### src/rtl/inst_fetch_unit.sv
// Instruction-fetch front end: sequential fetch addressing, instruction-memory
// read handshake, a small prefetch FIFO feeding ID, and branch/jump redirects
// that preserve the single MIPS delay slot.
// Optional build macro: IF_PERF_CNT_EN adds fetch/redirect/flush counters.
module inst_fetch_unit #(
  parameter int                 DATA_W     = 32,
  parameter logic [DATA_W-1:0]  RESET_PC   = '0,
  parameter int                 FIFO_DEPTH = 2
) (
  input  logic              clk,
  input  logic              rst,
  output logic [DATA_W-1:0] inst_address,
  output logic              InstMem_Read,
  input  logic              InstMem_Ready,
  input  logic [DATA_W-1:0] inst_in,
  input  logic              redirect_valid,
  input  logic [DATA_W-1:0] redirect_pc,
  input  logic              id_stall,
  output logic              if_valid,
  output logic [DATA_W-1:0] if_inst,
  output logic [DATA_W-1:0] if_pc
`ifdef IF_PERF_CNT_EN
  ,
  output logic [31:0]       perf_fetch_cnt,
  output logic [31:0]       perf_redirect_cnt,
  output logic [31:0]       perf_flush_cnt
`endif
);

  localparam int PTR_W = $clog2(FIFO_DEPTH);
  localparam int CNT_W = PTR_W + 1;

  typedef enum logic {
    RUN,
    DSLOT_WAIT
  } state_t;

  state_t              state_q, state_d;
  logic [DATA_W-1:0]   fpc_q, fpc_d;
  logic [DATA_W-1:0]   target_q, target_d;
  logic [PTR_W-1:0]    rd_ptr_q, rd_ptr_d;
  logic [PTR_W-1:0]    wr_ptr_q, wr_ptr_d;
  logic [CNT_W-1:0]    count_q, count_d;
  logic [DATA_W-1:0]   pc_mem_q   [FIFO_DEPTH];
  logic [DATA_W-1:0]   inst_mem_q [FIFO_DEPTH];

  logic                accept;
  logic                pop;
  logic [DATA_W-1:0]   redirect_aligned;

  // Targets are always word aligned; low two bits are dropped.
  assign redirect_aligned = redirect_pc & ~DATA_W'(3);

  // A same-cycle pop does not make room for a new request.
  assign InstMem_Read = !rst && (count_q < CNT_W'(FIFO_DEPTH)) && !redirect_valid;
  assign inst_address = fpc_q;
  assign accept       = InstMem_Read && InstMem_Ready;

  assign if_valid = (count_q != '0);
  assign pop      = if_valid && !id_stall;
  assign if_inst  = if_valid ? inst_mem_q[rd_ptr_q] : '0;
  assign if_pc    = if_valid ? pc_mem_q[rd_ptr_q]   : '0;

  // Next-state: FIFO bookkeeping, fetch PC advance and redirect handling.
  always_comb begin
    state_d  = state_q;
    fpc_d    = fpc_q;
    target_d = target_q;
    rd_ptr_d = pop    ? rd_ptr_q + 1'b1 : rd_ptr_q;
    wr_ptr_d = accept ? wr_ptr_q + 1'b1 : wr_ptr_q;
    case ({accept, pop})
      2'b10:   count_d = count_q + 1'b1;
      2'b01:   count_d = count_q - 1'b1;
      default: count_d = count_q;
    endcase

    case (state_q)
      RUN: begin
        if (redirect_valid) begin
          if (count_q != '0) begin
            // Head is the delay slot: keep it, drop everything behind it.
            wr_ptr_d = rd_ptr_q + 1'b1;
            count_d  = pop ? CNT_W'(0) : CNT_W'(1);
            fpc_d    = redirect_aligned;
          end else begin
            // Delay slot not fetched yet: fetch it first, then the target.
            target_d = redirect_aligned;
            state_d  = DSLOT_WAIT;
          end
        end else if (accept) begin
          fpc_d = fpc_q + DATA_W'(4);
        end
      end
      DSLOT_WAIT: begin
        // A redirect here is illegal and has no effect on state.
        if (accept) begin
          fpc_d   = target_q;
          state_d = RUN;
        end
      end
      default: state_d = RUN;
    endcase
  end

  // Control state register with synchronous reset.
  always_ff @(posedge clk) begin
    if (rst) begin
      state_q  <= RUN;
      fpc_q    <= RESET_PC;
      target_q <= '0;
      rd_ptr_q <= '0;
      wr_ptr_q <= '0;
      count_q  <= '0;
    end else begin
      state_q  <= state_d;
      fpc_q    <= fpc_d;
      target_q <= target_d;
      rd_ptr_q <= rd_ptr_d;
      wr_ptr_q <= wr_ptr_d;
      count_q  <= count_d;
    end
  end

  // Prefetch storage: write the accepted beat with its fetch PC.
  always_ff @(posedge clk) begin
    if (accept) begin
      pc_mem_q[wr_ptr_q]   <= fpc_q;
      inst_mem_q[wr_ptr_q] <= inst_in;
    end
  end

`ifdef IF_PERF_CNT_EN
  logic redirect_legal;
  assign redirect_legal = redirect_valid && (state_q == RUN);

  // Performance counters: accepted beats, legal redirects, flushed entries.
  always_ff @(posedge clk) begin
    if (rst) begin
      perf_fetch_cnt    <= '0;
      perf_redirect_cnt <= '0;
      perf_flush_cnt    <= '0;
    end else begin
      if (accept) begin
        perf_fetch_cnt <= perf_fetch_cnt + 32'd1;
      end
      if (redirect_legal) begin
        perf_redirect_cnt <= perf_redirect_cnt + 32'd1;
      end
      if (redirect_legal && (count_q != '0)) begin
        perf_flush_cnt <= perf_flush_cnt + 32'(count_q - 1'b1);
      end
    end
  end
`endif

endmodule

### config.mk
export PLATFORM = asap7
export DESIGN_NAME = inst_fetch_unit
export DESIGN_NICKNAME = d
export VERILOG_FILES = /design/src/rtl/inst_fetch_unit.sv
export SDC_FILE = /design/constraint.sdc
export NUM_CORES = 1
export LEC_CHECK = 0
export BUFFER_PORTS_ARGS = -buffer_cell BUFx3_ASAP7_75t_R
export CORE_MARGIN = 1.5
export CORE_UTILIZATION = 45
export CORNER = TC
export DETAILED_ROUTE_END_ITERATION = 8
export PLACE_DENSITY_LB_ADDON = 0.05
export SYNTH_ARGS = -nofsm -noshare
export SYNTH_HDL_FRONTEND = slang
export SYNTH_SLANG_ARGS = --single-unit
### constraint.sdc
# times in ps, capacitances in fF
create_clock -name clk -period 364 [get_ports clk]
set_clock_uncertainty 20 [all_clocks]
set_input_delay 36.4 -clock clk [delete_from_list [all_inputs] [get_ports clk]]
set_output_delay 36.4 -clock clk [all_outputs]
set_load 0.5 [all_outputs]
==> results of run 1 <==
final cells by class:
class | instances | area (sq um)
Clock buffer | 20 | 4.13
Clock inverter | 11 | 2.19
Fill cell | 1615 | 121
Inverter | 116 | 5.10
Multi-Input combinational cell | 685 | 68.3
Sequential cell | 190 | 55.4
Tap cell | 126 | 3.67
Tie cell | 4 | 0.175
Timing Repair Buffer | 426 | 34.8
cells in the final DEF, fill, tap and decap left out, types with 3 or more instances in the layout:
| cell type | instances |
|---|---|
| AND3x1 | 25 |
| OA21x2 | 87 |
| BUFx10 | 17 |
| TIELOx1 | 4 |
| OAI21x1 | 6 |
| AOI221x1 | 6 |
| BUFx2 | 228 |
| OR2x2 | 8 |
| OR5x1 | 4 |
| OR3x1 | 55 |
| AO221x1 | 11 |
| INVx8 | 3 |
| INVx5 | 4 |
| AND2x2 | 38 |
| AOI211x1 | 5 |
| BUFx3 | 190 |
| OR4x1 | 19 |
| XNOR2x2 | 4 |
| NAND2x1 | 131 |
| NOR2x1 | 46 |
| BUFx6f | 6 |
| AND4x1 | 3 |
| DFFHQNx1 | 189 |
| AO21x1 | 99 |
| AND5x1 | 3 |
| OA211x2 | 107 |
| INVx1 | 114 |
| AOI21x1 | 17 |
flip-flops by register name (all words and copies together) (netlist names), named ones only:
register	count
wr_ptr_q	1
inst_mem_q	64
state_q	1
inst_address	30
rd_ptr_q	1
count_q	2
pc_mem_q	60
target_q	30
kinds of logic (layout without fill, tap and decap cells):
logic type             count (synthesis)  in the layout  synth area share (%)
AO/OA/AOI/OAI                        346            346                  27.8
AND/OR/NAND/NOR                      335            335                  22.1
buffers and inverters                206            573                  8.69
flip-flops                           190            190                  40.9
XOR/XNOR                               4              4                 0.474
other                                  1              4                0.0323
metal layers:
layer,vias up,share of wire (%)
M7,-,0
M6,0,0
M5,0,3.1
M4,102,7.2
M3,511,47
M2,5729,42
M1,4414,-
metrics by stage:
stage / cells / total power [mW] / area (sq um)
final: 1578 / 1.87 / 174
after global routing: 1578 / 1.93 / 174
after CTS: 1573 / 1.88 / 173
after detailed placement: 1316 / 1.31 / 150
after global placement: 1316 / 1.31 / 150
after floorplan: 1085 / 1.24 / 136
critical path, cell delays in order, from the launching register on:
cell and delay [ps]:
DFFHQNx3 83, BUFx24 41, OA211x2 50, BUFx3 19
power by group through the flow:
stage	logic, mW	clock network (mW)	registers [mW]
after floorplan	0.324	0	0.915
after global placement	0.387	0	0.922
after detailed placement	0.389	0	0.922
after CTS	0.453	0.528	0.899
after global routing	0.481	0.545	0.904
final	0.455	0.521	0.898
timing repair:
| item | in CTS | in global routing |
|---|---|---|
| setup buffers | 2 | 1 |
| hold buffers | 224 | 4 |
| hold endpoints to repair | 122 | 6 |
| gates resized for setup | 0 | 4 |
| pin swaps | 1 | 1 |
| setup endpoints to repair | 62 | 62 |
worst max path at each step:
stage                               start               end  slack [ps]  cells after the start
after floorplan           inst_address[5]  inst_address[29]          43                      7
after global placement    inst_address[5]  inst_address[19]          40                      5
after detailed placement  inst_address[5]  inst_address[29]          39                      5
after CTS                      count_q[0]         if_pc[14]           2                      5
after global routing                 flop         if_pc[28]           1                      4
final                                flop         if_pc[30]           8                      3
==> implementation parameters, run 1 <==
Parameter                              Value

Floorplan
  Die X-Extent    a little over 20 microns
  Rows    63
  Die height    ~20 microns
  Core area    approximately 290 sq um
  I/O pins    roughly 170
  Initial Util    45.9%
  Die ar.    just over 400 sq um

GRT
  Total track usage    under 10%
  M3 Track Usage GR    a little under a fifth
  M4 track demand over resource in global routing    2.20%
  Global-route track usage on M2    21.9%
  Wire length of the first global-routing pass    between 4000 and 5000 microns
  Largest net degree at the start of global routing    67
  Total overflow reported by the global router    0
  Most Crowded Layer GR    M2
  Vias in the first global route    ~9900

Clocking
  Clock input transition at the sequential cells of the worst setup and hold paths    between 15 and 20 ps
  TritonCTS clock tree    done
  Level count of the clock H-tree    4
  Clock latency on the worst-skew pair    about 87 ps
  Inserted Clock Buffers    17
  Deepest clock path buffer count    2
  Cell at the root of the clock tree    BUFx4
  Clock sink count    190

Detailed routing
  WL M2    1350 microns
  Vias after detailed routing    about 11000
  M3 wire len    roughly 1500 microns
  WL M4    between 200 and 250 microns
  Vias per inst    6.82
  Total iterations of the first detailed-routing run    4
  Routed WL per cell    approximately 2.0 microns
  Number of design-rule violations left by the first detailed-router iteration    approximately 260
  Total wirelength of the detailed-routed design    3170 microns
  ANT nets after route    0
  Number of DRC violations after detailed routing    0

STA
  Period Utilization, post-route    a little over nine tenths
  Max-slew headroom    between 60% and 70%
  Worst slew pin tran    127 ps
  Final setup vio count    0
  Min Tclk post-route    356 ps
  RSZ-0062 raised after global routing    false
  Final hold violations    0
  Final setup margin    8.35 ps
  Worst hold slack    about 3.3 ps
  Max Slew Vio Count    0
  Setup TNS    0 ps
  Timing-limited maximum frequency    approximately 2800 MHz

Setup path
  Required time at the endpoint of the critical path    308 ps
  Critical path start-end classification    reg2out
  Worst-path fanout max    66
  Kind of start point of the critical path    flop
  Worst r2r path cells    7
  Arrival time worst endpoint    about 300 ps
  Slack of the worst reg-to-reg path    14 ps
  Worst flop-to-flop path endpoint    inst_address[26]
  Kind of end point of the critical path    output port
  Startpoint of the worst-slack reg-to-reg timing path    inst_address[5]

Yosys
  Cell accounting for the most synthesized area    DFFHQNx1
  Share of synthesized registers carrying an async set or reset    0%
  Sequential fraction of the synthesis area    approximately two fifths
  Post-synthesis average cell area    roughly 0.13 sq um
  Area share of the largest cell type after synthesis    about two fifths
  Top-count cell post-synth    DFFHQNx1
  Flops & latches, synth    between 150 and 200
  Count of distinct cell types in the synthesized netlist    33
  Most common flop cell mapped by yosys    DFFHQNx1
  Synth top cells by count    DFFHQNx1 (190), NAND2x1 (131), INVx1 (115)
  Combined area of all synthesized cells    135 sq um
  Mapped Cells    roughly 1100
  Leading cell types by total area after synthesis    DFFHQNx1 (41%), OA211x2 (9.2%), NAND2x1 (8.5%), OA21x2 (6.6%), AO21x1 (6.4%)
  Yosys warning count    1

Power
  Switching part of the total    approximately 28%
  P_sw    between 0.5 and 0.6 mW
  Worst VDD drop    approximately 0.0035 V
  Share of total power in sequential cells    47.9%
  Power per cell area    approximately 11000 nW/um^2
  Logic gate share of total power    between 20% and 30%
  Leakage    165 nW
  Power share of the clock group    between 20% and 30%
  Internal Dissipation    roughly 1.4 mW

Cells and area
  Antenna diode instance count    0
  Utilization after layout    about three fifths
  Area growth, synth to finish    28.3%
  Layout cell share with drive strength beyond 1    48.8%
  Final #Nets    1509

Hold path
  Hold endpoint    inst_address[6]
  Number of cells traversed by the worst hold path    6
  HP Start    redirect_pc[6]
  Worst min-delay path category    in2reg

Place
  Total of buffers placed on input and output ports    between 150 and 200
  Gp weighted congestion    roughly 0.56
  Placed wire-length estimate after detailed placement    2070 microns
  Setup slack after placement    39.3 ps

Run
  Number of max-capacitance violations reported    0

Status
  Outcome    complete, no violations
No activity file was read; power rests on OpenSTA's default activity.
==> run 2, diff against run 1 <==
--- a/config.mk
+++ b/config.mk
@@ -5,6 +5,7 @@
 export SDC_FILE = /design/constraint.sdc
 export NUM_CORES = 1
 export LEC_CHECK = 0
+export ABC_AREA = 1
 export BUFFER_PORTS_ARGS = -buffer_cell BUFx3_ASAP7_75t_R
 export CORE_MARGIN = 1.5
 export CORE_UTILIZATION = 45
==> implementation parameters, run 2 <==
Parameter                              Value

Status
  Outcome    complete, no violations (unchanged)

Detailed routing
  Number of design-rule violations left by the first detailed-router iteration    238 (was 258)
  Vias after detailed routing    10900 (was 10800)
  ANT nets after route    0 (unchanged)
  Vias per inst    6.61 (was 6.82)
  Total iterations of the first detailed-routing run    3 (was 4)
  Number of DRC violations after detailed routing    0 (unchanged)
  Total wirelength of the detailed-routed design    3210 microns (was 3170 microns)
  Routed WL per cell    1.96 microns (was 2.01 microns)

Clocking
  Clock sink count    190 (unchanged)
  Deepest clock path buffer count    2 (unchanged)
  Level count of the clock H-tree    4 (unchanged)
  Cell at the root of the clock tree    BUFx4 (unchanged)
  Clock latency on the worst-skew pair    88 ps (was 87 ps)
  TritonCTS clock tree    done (unchanged)
  Inserted Clock Buffers    17 (unchanged)
  Clock input transition at the sequential cells of the worst setup and hold paths    20 ps (was 19 ps)

Setup path
  Cell with the largest stage delay on the worst path    DFFHQNx3 (unchanged)
  Family with the most delay on the worst path    flip-flops (unchanged)
  Maximum cell stage delay along the critical path    73 ps (was 83 ps)
  Critical path start-end classification    reg2out (unchanged)
  Kind of end point of the critical path    output port (unchanged)
  Worst-path fanout max    21 (was 66)
  Startpoint of the worst-slack reg-to-reg timing path    count_q[1] (was inst_address[5])
  Cells along the critical path    BUFx6f -> BUFx24 -> NAND2x1 -> OA211x2 -> BUFx3 (was BUFx24 -> OA211x2 -> BUFx3)
  Total buffers and inverters traversed by the critical path    3 (was 2)
  Arrival time worst endpoint    298 ps (was 299 ps)
  Kind of start point of the critical path    flop (unchanged)
  Required time at the endpoint of the critical path    308 ps (about the same)

Cells and area
  Final #Nets    1569 (was 1509)
  FILL cells    1752 (was 1615)
  Utilization after layout    58.3% (was 59.0%)
  Area of all sequential standard cells    55.4 sq um (unchanged)
  Register name with the most flops    inst_mem_q (unchanged)
  Area growth, synth to finish    28.1% (was 28.3%)
  Area occupied by multi-input gates    72.9 sq um (was 68.3 sq um)
  Largest registers ranked by flip-flop count    inst_mem_q x64, pc_mem_q x60 (unchanged)
  Antenna diode instance count    0 (unchanged)
  Highest-count cells in the layout ignoring fill and taps    BUFx2 (252), NAND2x1 (237), DFFHQNx1 (189), BUFx3 (174), OA21x2 (112) (was BUFx2 (228), BUFx3 (190), DFFHQNx1 (189), NAND2x1 (131), INVx1 (114))
  Most common cell after layout, fill and taps aside    BUFx2 (unchanged)
  Max reg flops    64 (unchanged)
  Final non-filler cell area    181 sq um (was 174 sq um)
  Layout cell share with drive strength beyond 1    48.6% (was 48.8%)

Floorplan
  I/O pins    167 (unchanged)
  Rows    65 (was 63)
  Die X-Extent    20.7 microns (was 20.4 microns)
  Die ar.    429 sq um (was 414 sq um)
  Core area    310 sq um (was 295 sq um)
  Die height    20.7 microns (was 20.4 microns)
  Initial Util    45.5% (was 45.9%)

STA
  Min Tclk post-route    354 ps (was 356 ps)
  Final setup vio count    0 (unchanged)
  Final hold violations    0 (unchanged)
  Max Slew Vio Count    0 (unchanged)
  Period Utilization, post-route    97.3% (was 97.7%)
  Worst slew pin tran    116 ps (was 127 ps)
  Max-slew headroom    63.7% (was 60.2%)
  Setup TNS    0 ps (unchanged)
  Timing-limited maximum frequency    2820 MHz (was 2810 MHz)
  Worst hold slack    4.17 ps (was 3.25 ps)

Place
  Placed wire-length estimate after detailed placement    2070 microns (about the same)
  Gp weighted congestion    0.541 (was 0.559)
  Post-placement cell area    153 sq um (was 150 sq um)
  Total of buffers placed on input and output ports    160 (unchanged)

GRT
  Vias in the first global route    10100 (was 9932)
  Wire length of the first global-routing pass    4970 microns (was 4950 microns)
  Largest net degree at the start of global routing    83 (was 67)
  Total overflow reported by the global router    0 (unchanged)
  Total track usage    8.74% (was 9.10%)

Power
  Worst VDD drop    0.00405 V (was 0.00347 V)
  Leakage    169 nW (was 165 nW)
  Total power after layout    2.46 mW (was 1.87 mW)
  Power per cell area    13600 nW/um^2 (was 10800 nW/um^2)

Yosys
  Count of distinct cell types in the synthesized netlist    35 (was 33)
  Post-synthesis average cell area    0.125 sq um (about the same)
  Flops & latches, synth    190 (unchanged)
  Yosys warning count    1 (unchanged)
  Most common flop cell mapped by yosys    DFFHQNx1 (unchanged)
  Top-count cell post-synth    NAND2x1 (was DFFHQNx1)
  Mapped Cells    1127 (was 1082)
  Synth top cells by count    NAND2x1 (245), DFFHQNx1 (190), OA21x2 (112) (was DFFHQNx1 (190), NAND2x1 (131), INVx1 (115))
  Share of synthesized registers carrying an async set or reset    0% (unchanged)
  Combined area of all synthesized cells    141 sq um (was 135 sq um)
  Area share of the largest cell type after synthesis    39.3% (was 40.9%)
  Sequential fraction of the synthesis area    39.3% (was 40.9%)
  Leading cell types by total area after synthesis    DFFHQNx1 (39%), NAND2x1 (15%), OA211x2 (9.2%), OA21x2 (8.1%), NOR2x1 (5.3%) (was DFFHQNx1 (41%), OA211x2 (9.2%), NAND2x1 (8.5%), OA21x2 (6.6%), AO21x1 (6.4%))
  Cell accounting for the most synthesized area    DFFHQNx1 (unchanged)

Hold path
  Worst min-delay path category    in2reg (unchanged)
  HP Start    redirect_pc[16] (was redirect_pc[6])

Run
  Number of max-capacitance violations reported    0 (unchanged)
==> run 2: worst register-to-register path: cells and delay by family (launching register included) <==
| family | cells | stage delay [ps] |
|---|---|---|
| buffers and inverters | 3 | 78 |
| AO/OA/AOI/OAI | 1 | 25 |
| AND/OR/NAND/NOR | 3 | 126 |
| flip-flops | 1 | 57 |
==> run 2: layout make-up <==
class,count,share of cell area [%]
Timing Repair Buffer,442,20.6
Tap cell,130,2.10
Inverter,116,2.88
Sequential cell,190,30.7
Clock inverter,7,0.516
Clock buffer,24,2.79
Tie cell,4,0.0968
Multi-Input combinational cell,729,40.3
==> run 2: metrics by stage <==
stage          instances  setup slack (ps)
2_1_floorplan       1130              82.4
3_3_place_gp        1349              52.0
3_5_place_dp        1349              49.7
4_1_cts             1621              3.13
5_1_grt             1642            -0.400
6_report            1642              9.97
==> run 2: metal layers <==
layer  global-route usage [%]  vias up  routed length (microns)
M7                          0        -                        0
M6                          0        0                        0
M5                       2.07        0                       95
M4                       2.12       97                      179
M3                       17.3      407                     1510
M2                       21.1     5915                     1430
M1                          -     4434                        -
==> run 2: logic make-up (layout without fill, tap and decap cells) <==
family          after synthesis  in the layout  synth area share [%]
compound gates              360            360                  27.4
other cells                   1              4                0.0310
buf+inv                     207            589                  9.36
simple gates                365            365                  23.5
xor+xnor                      4              4                 0.455
flops                       190            190                  39.3
==> run 2: power breakdown <==
part           internal [mW]  switching, mW  total, mW
clock network          0.301          0.241      0.541
logic                  0.530          0.356      0.886
registers              0.902          0.130       1.03
total                   1.73          0.727       2.46
==> run 2: final timing paths <==
kind | endpoint | slack (ps) | depth (start not counted)
worst max register to register | inst_mem_q[0][8] | 45 | 7
worst max-delay path | if_inst[0] | 10 | 5
worst min register to register | pc_mem_q[1][14] | 45 | 2
worst min-delay path | inst_address[16] | 4 | 5
==> run 2: repair_timing <==
action                                  in CTS  in global routing
gates cloned                                 1                  3
pin swaps                                    4                 17
endpoints found under the hold margin      130                 12
hold buffers                               239                 12
setup buffers                                1                  6
endpoints found under the setup margin      54                 69
gates resized for setup                      9                 16
==> run 3, diff against run 2 <==
--- a/config.mk
+++ b/config.mk
@@ -11,7 +11,7 @@
 export CORE_UTILIZATION = 45
 export CORNER = TC
 export DETAILED_ROUTE_END_ITERATION = 8
-export PLACE_DENSITY_LB_ADDON = 0.05
+export PLACE_DENSITY = 0.67
 export SYNTH_ARGS = -nofsm -noshare
 export SYNTH_HDL_FRONTEND = slang
 export SYNTH_SLANG_ARGS = --single-unit
==> constraint.sdc (replaced) <==
# times in ps, capacitances in fF
create_clock -name clk -period 375 [get_ports clk]
set_clock_uncertainty 20 [all_clocks]
set_input_delay 37.5 -clock clk [delete_from_list [all_inputs] [get_ports clk]]
set_output_delay 37.5 -clock clk [all_outputs]
set_load 0.5 [all_outputs]
==> implementation parameters, run 3 (synthesized netlist as in run 2, its figures left out) <==
Parameter                              Value

Clocking
  Inserted Clock Buffers    17 (unchanged)
  TritonCTS clock tree    done (unchanged)
  Clock latency on the worst-skew pair    88 ps (about the same)
  Deepest clock path buffer count    2 (unchanged)
  Cell at the root of the clock tree    BUFx4 (unchanged)
  Clock sink count    190 (unchanged)
  Clock input transition at the sequential cells of the worst setup and hold paths    20 ps (about the same)
  Level count of the clock H-tree    4 (unchanged)

STA
  RSZ-0062 raised after global routing    false
  Min Tclk post-route    around 360 ps
  Worst slew pin tran    121 ps (was 116 ps)
  Period Utilization, post-route    95.9%
  Max-slew headroom    62.2% (was 63.7%)
  Setup TNS    0 ps (unchanged)
  Final setup vio count    0 (unchanged)
  Timing-limited maximum frequency    ~2800 MHz
  Max Slew Vio Count    0 (unchanged)
  Final hold violations    0 (unchanged)

Detailed routing
  Vias per inst    6.66 (was 6.61)
  Number of DRC violations after detailed routing    0 (unchanged)
  Routed WL per cell    1.90 microns (was 1.96 microns)
  Vias after detailed routing    10800 (was 10900)
  ANT nets after route    0 (unchanged)
  Number of design-rule violations left by the first detailed-router iteration    132 (was 238)
  Total iterations of the first detailed-routing run    3 (unchanged)
  Total wirelength of the detailed-routed design    3090 microns (was 3210 microns)

Cells and area
  Area growth, synth to finish    26.1% (was 28.1%)
  Layout cell share with drive strength beyond 1    47.5% (was 48.6%)
  Largest registers ranked by flip-flop count    inst_mem_q x64, pc_mem_q x60 (unchanged)
  Most common cell after layout, fill and taps aside    NAND2x1 (was BUFx2)
  Antenna diode instance count    0 (unchanged)
  Final #Nets    1550 (was 1569)
  Area occupied by multi-input gates    72.5 sq um (was 72.9 sq um)
  Area of all sequential standard cells    55.4 sq um (unchanged)
  Utilization after layout    57.4% (was 58.3%)
  Max reg flops    64 (unchanged)
  Highest-count cells in the layout ignoring fill and taps    NAND2x1 (245), BUFx2 (240), DFFHQNx1 (189), BUFx3 (173), OA21x2 (112) (was BUFx2 (252), NAND2x1 (237), DFFHQNx1 (189), BUFx3 (174), OA21x2 (112))
  Register name with the most flops    inst_mem_q (unchanged)
  FILL cells    1643 (was 1752)

Place
  Gp weighted congestion    0.541 (about the same)
  Placed wire-length estimate after detailed placement    2030 microns (was 2070 microns)
  Total of buffers placed on input and output ports    160 (unchanged)

GRT
  Largest net degree at the start of global routing    75 (was 83)
  Total overflow reported by the global router    0 (unchanged)
  Vias in the first global route    9967 (was 10100)
  Total track usage    8.67% (was 8.74%)
  Wire length of the first global-routing pass    4920 microns (was 4970 microns)

Floorplan
  Core area    310 sq um (unchanged)
  Die X-Extent    20.7 microns (unchanged)
  Die height    20.7 microns (unchanged)
  Die ar.    429 sq um (unchanged)
  Initial Util    45.5% (unchanged)
  Rows    65 (unchanged)
  I/O pins    167 (unchanged)

Setup path
  Kind of start point of the critical path    flop (unchanged)
  Arrival time worst endpoint    302 ps (was 298 ps)
  Worst r2r path cells    7 (unchanged)
  Kind of end point of the critical path    output port (unchanged)
  Start point of the critical path    count_q[0]
  Required time at the endpoint of the critical path    318 ps (was 308 ps)
  Startpoint of the worst-slack reg-to-reg timing path    state_q (was count_q[1])
  Worst-path fanout max    64 (was 21)
  Critical path start-end classification    reg2out (unchanged)

Hold path
  HP Start    redirect_pc[24] (was redirect_pc[16])
  Worst min-delay path category    in2reg (unchanged)
  Number of cells traversed by the worst hold path    6 (was 5)

Power
  Power per cell area    13500 nW/um^2 (was 13600 nW/um^2)
  Leakage    164 nW (was 169 nW)
  Worst VDD drop    0.00376 V (was 0.00405 V)

Status
  Outcome    complete, no violations (unchanged)

Run
  Number of max-capacitance violations reported    0 (unchanged)
run 3: changes by cell type in the layout (fill, tap and decap cells not counted), sizes merged:
cell and change:
BUF -17, CKINVDC -1
run 3: worst max-delay path, cell delays in order, from the launching register on:
cell      delay [ps]
DFFHQNx1          59
AND2x4            24
INVx2             11
BUFx12f           23
OA211x2           59
BUFx3             19
run 3: layer usage:
layer | part of all wire, % | vias to the layer above | wire length, microns | track usage (%)
M1 | - | 4397 | - | -
M5 | 2.3 | 0 | 70 | 1.84
M2 | 43 | 5825 | 1330 | 21.0
M6 | 0 | 0 | 0 | 0
M7 | 0 | - | 0 | 0
M3 | 47 | 498 | 1460 | 16.9
M4 | 7.5 | 95 | 232 | 2.34
run 3: area by class of cell:
cell class	count	area share (%)
Clock buffer	26	3.36
Tie cell	4	0.0983
Multi-Input combinational cell	729	40.7
Clock inverter	6	0.328
Timing Repair Buffer	423	19.3
Sequential cell	190	31.1
Tap cell	130	2.13
Inverter	116	2.91
run 3: path summary, 6_finish.rpt:
check / to / slack (ps)
worst min-delay path: inst_address[24] / 2
worst max register to register: target_q[24] / 21
worst min register to register: pc_mem_q[1][14] / 45
worst max-delay path: if_inst[1] / 15
run 3: per-stage QoR:
| step | hold WS [ps] | cell area [sq um] | total power, mW | setup slack [ps] | instances |
|---|---|---|---|---|---|
| finish | 1.80 | 178 | 2.41 | 15.4 | 1624 |
| global route | 0.145 | 178 | 2.49 | 1.71 | 1624 |
| global placement | 33.0 | 153 | 1.76 | 56.5 | 1349 |
| detailed placement | 33.1 | 153 | 1.76 | 55.1 | 1349 |
| CTS | 0.117 | 178 | 2.42 | 8.84 | 1621 |
| floorplan | 23.6 | 141 | 1.59 | 93.4 | 1130 |
run 3: repair_timing:
| action | in CTS | in global routing |
|---|---|---|
| hold buffers | 236 | 3 |
| setup endpoints to repair | 62 | 43 |
| hold endpoints to repair | 131 | 3 |
| resized for setup | 6 | 2 |
| gates cloned | 0 | 0 |
| setup buffers | 4 | 0 |
| pin swaps | 3 | 3 |
run 3: power breakdown:
| part | total, mW | internal (mW) | switching (mW) |
|---|---|---|---|
| Clock | 0.578 | 0.345 | 0.233 |
| Sequential | 1.00 | 0.876 | 0.126 |
| Combinational | 0.828 | 0.493 | 0.335 |
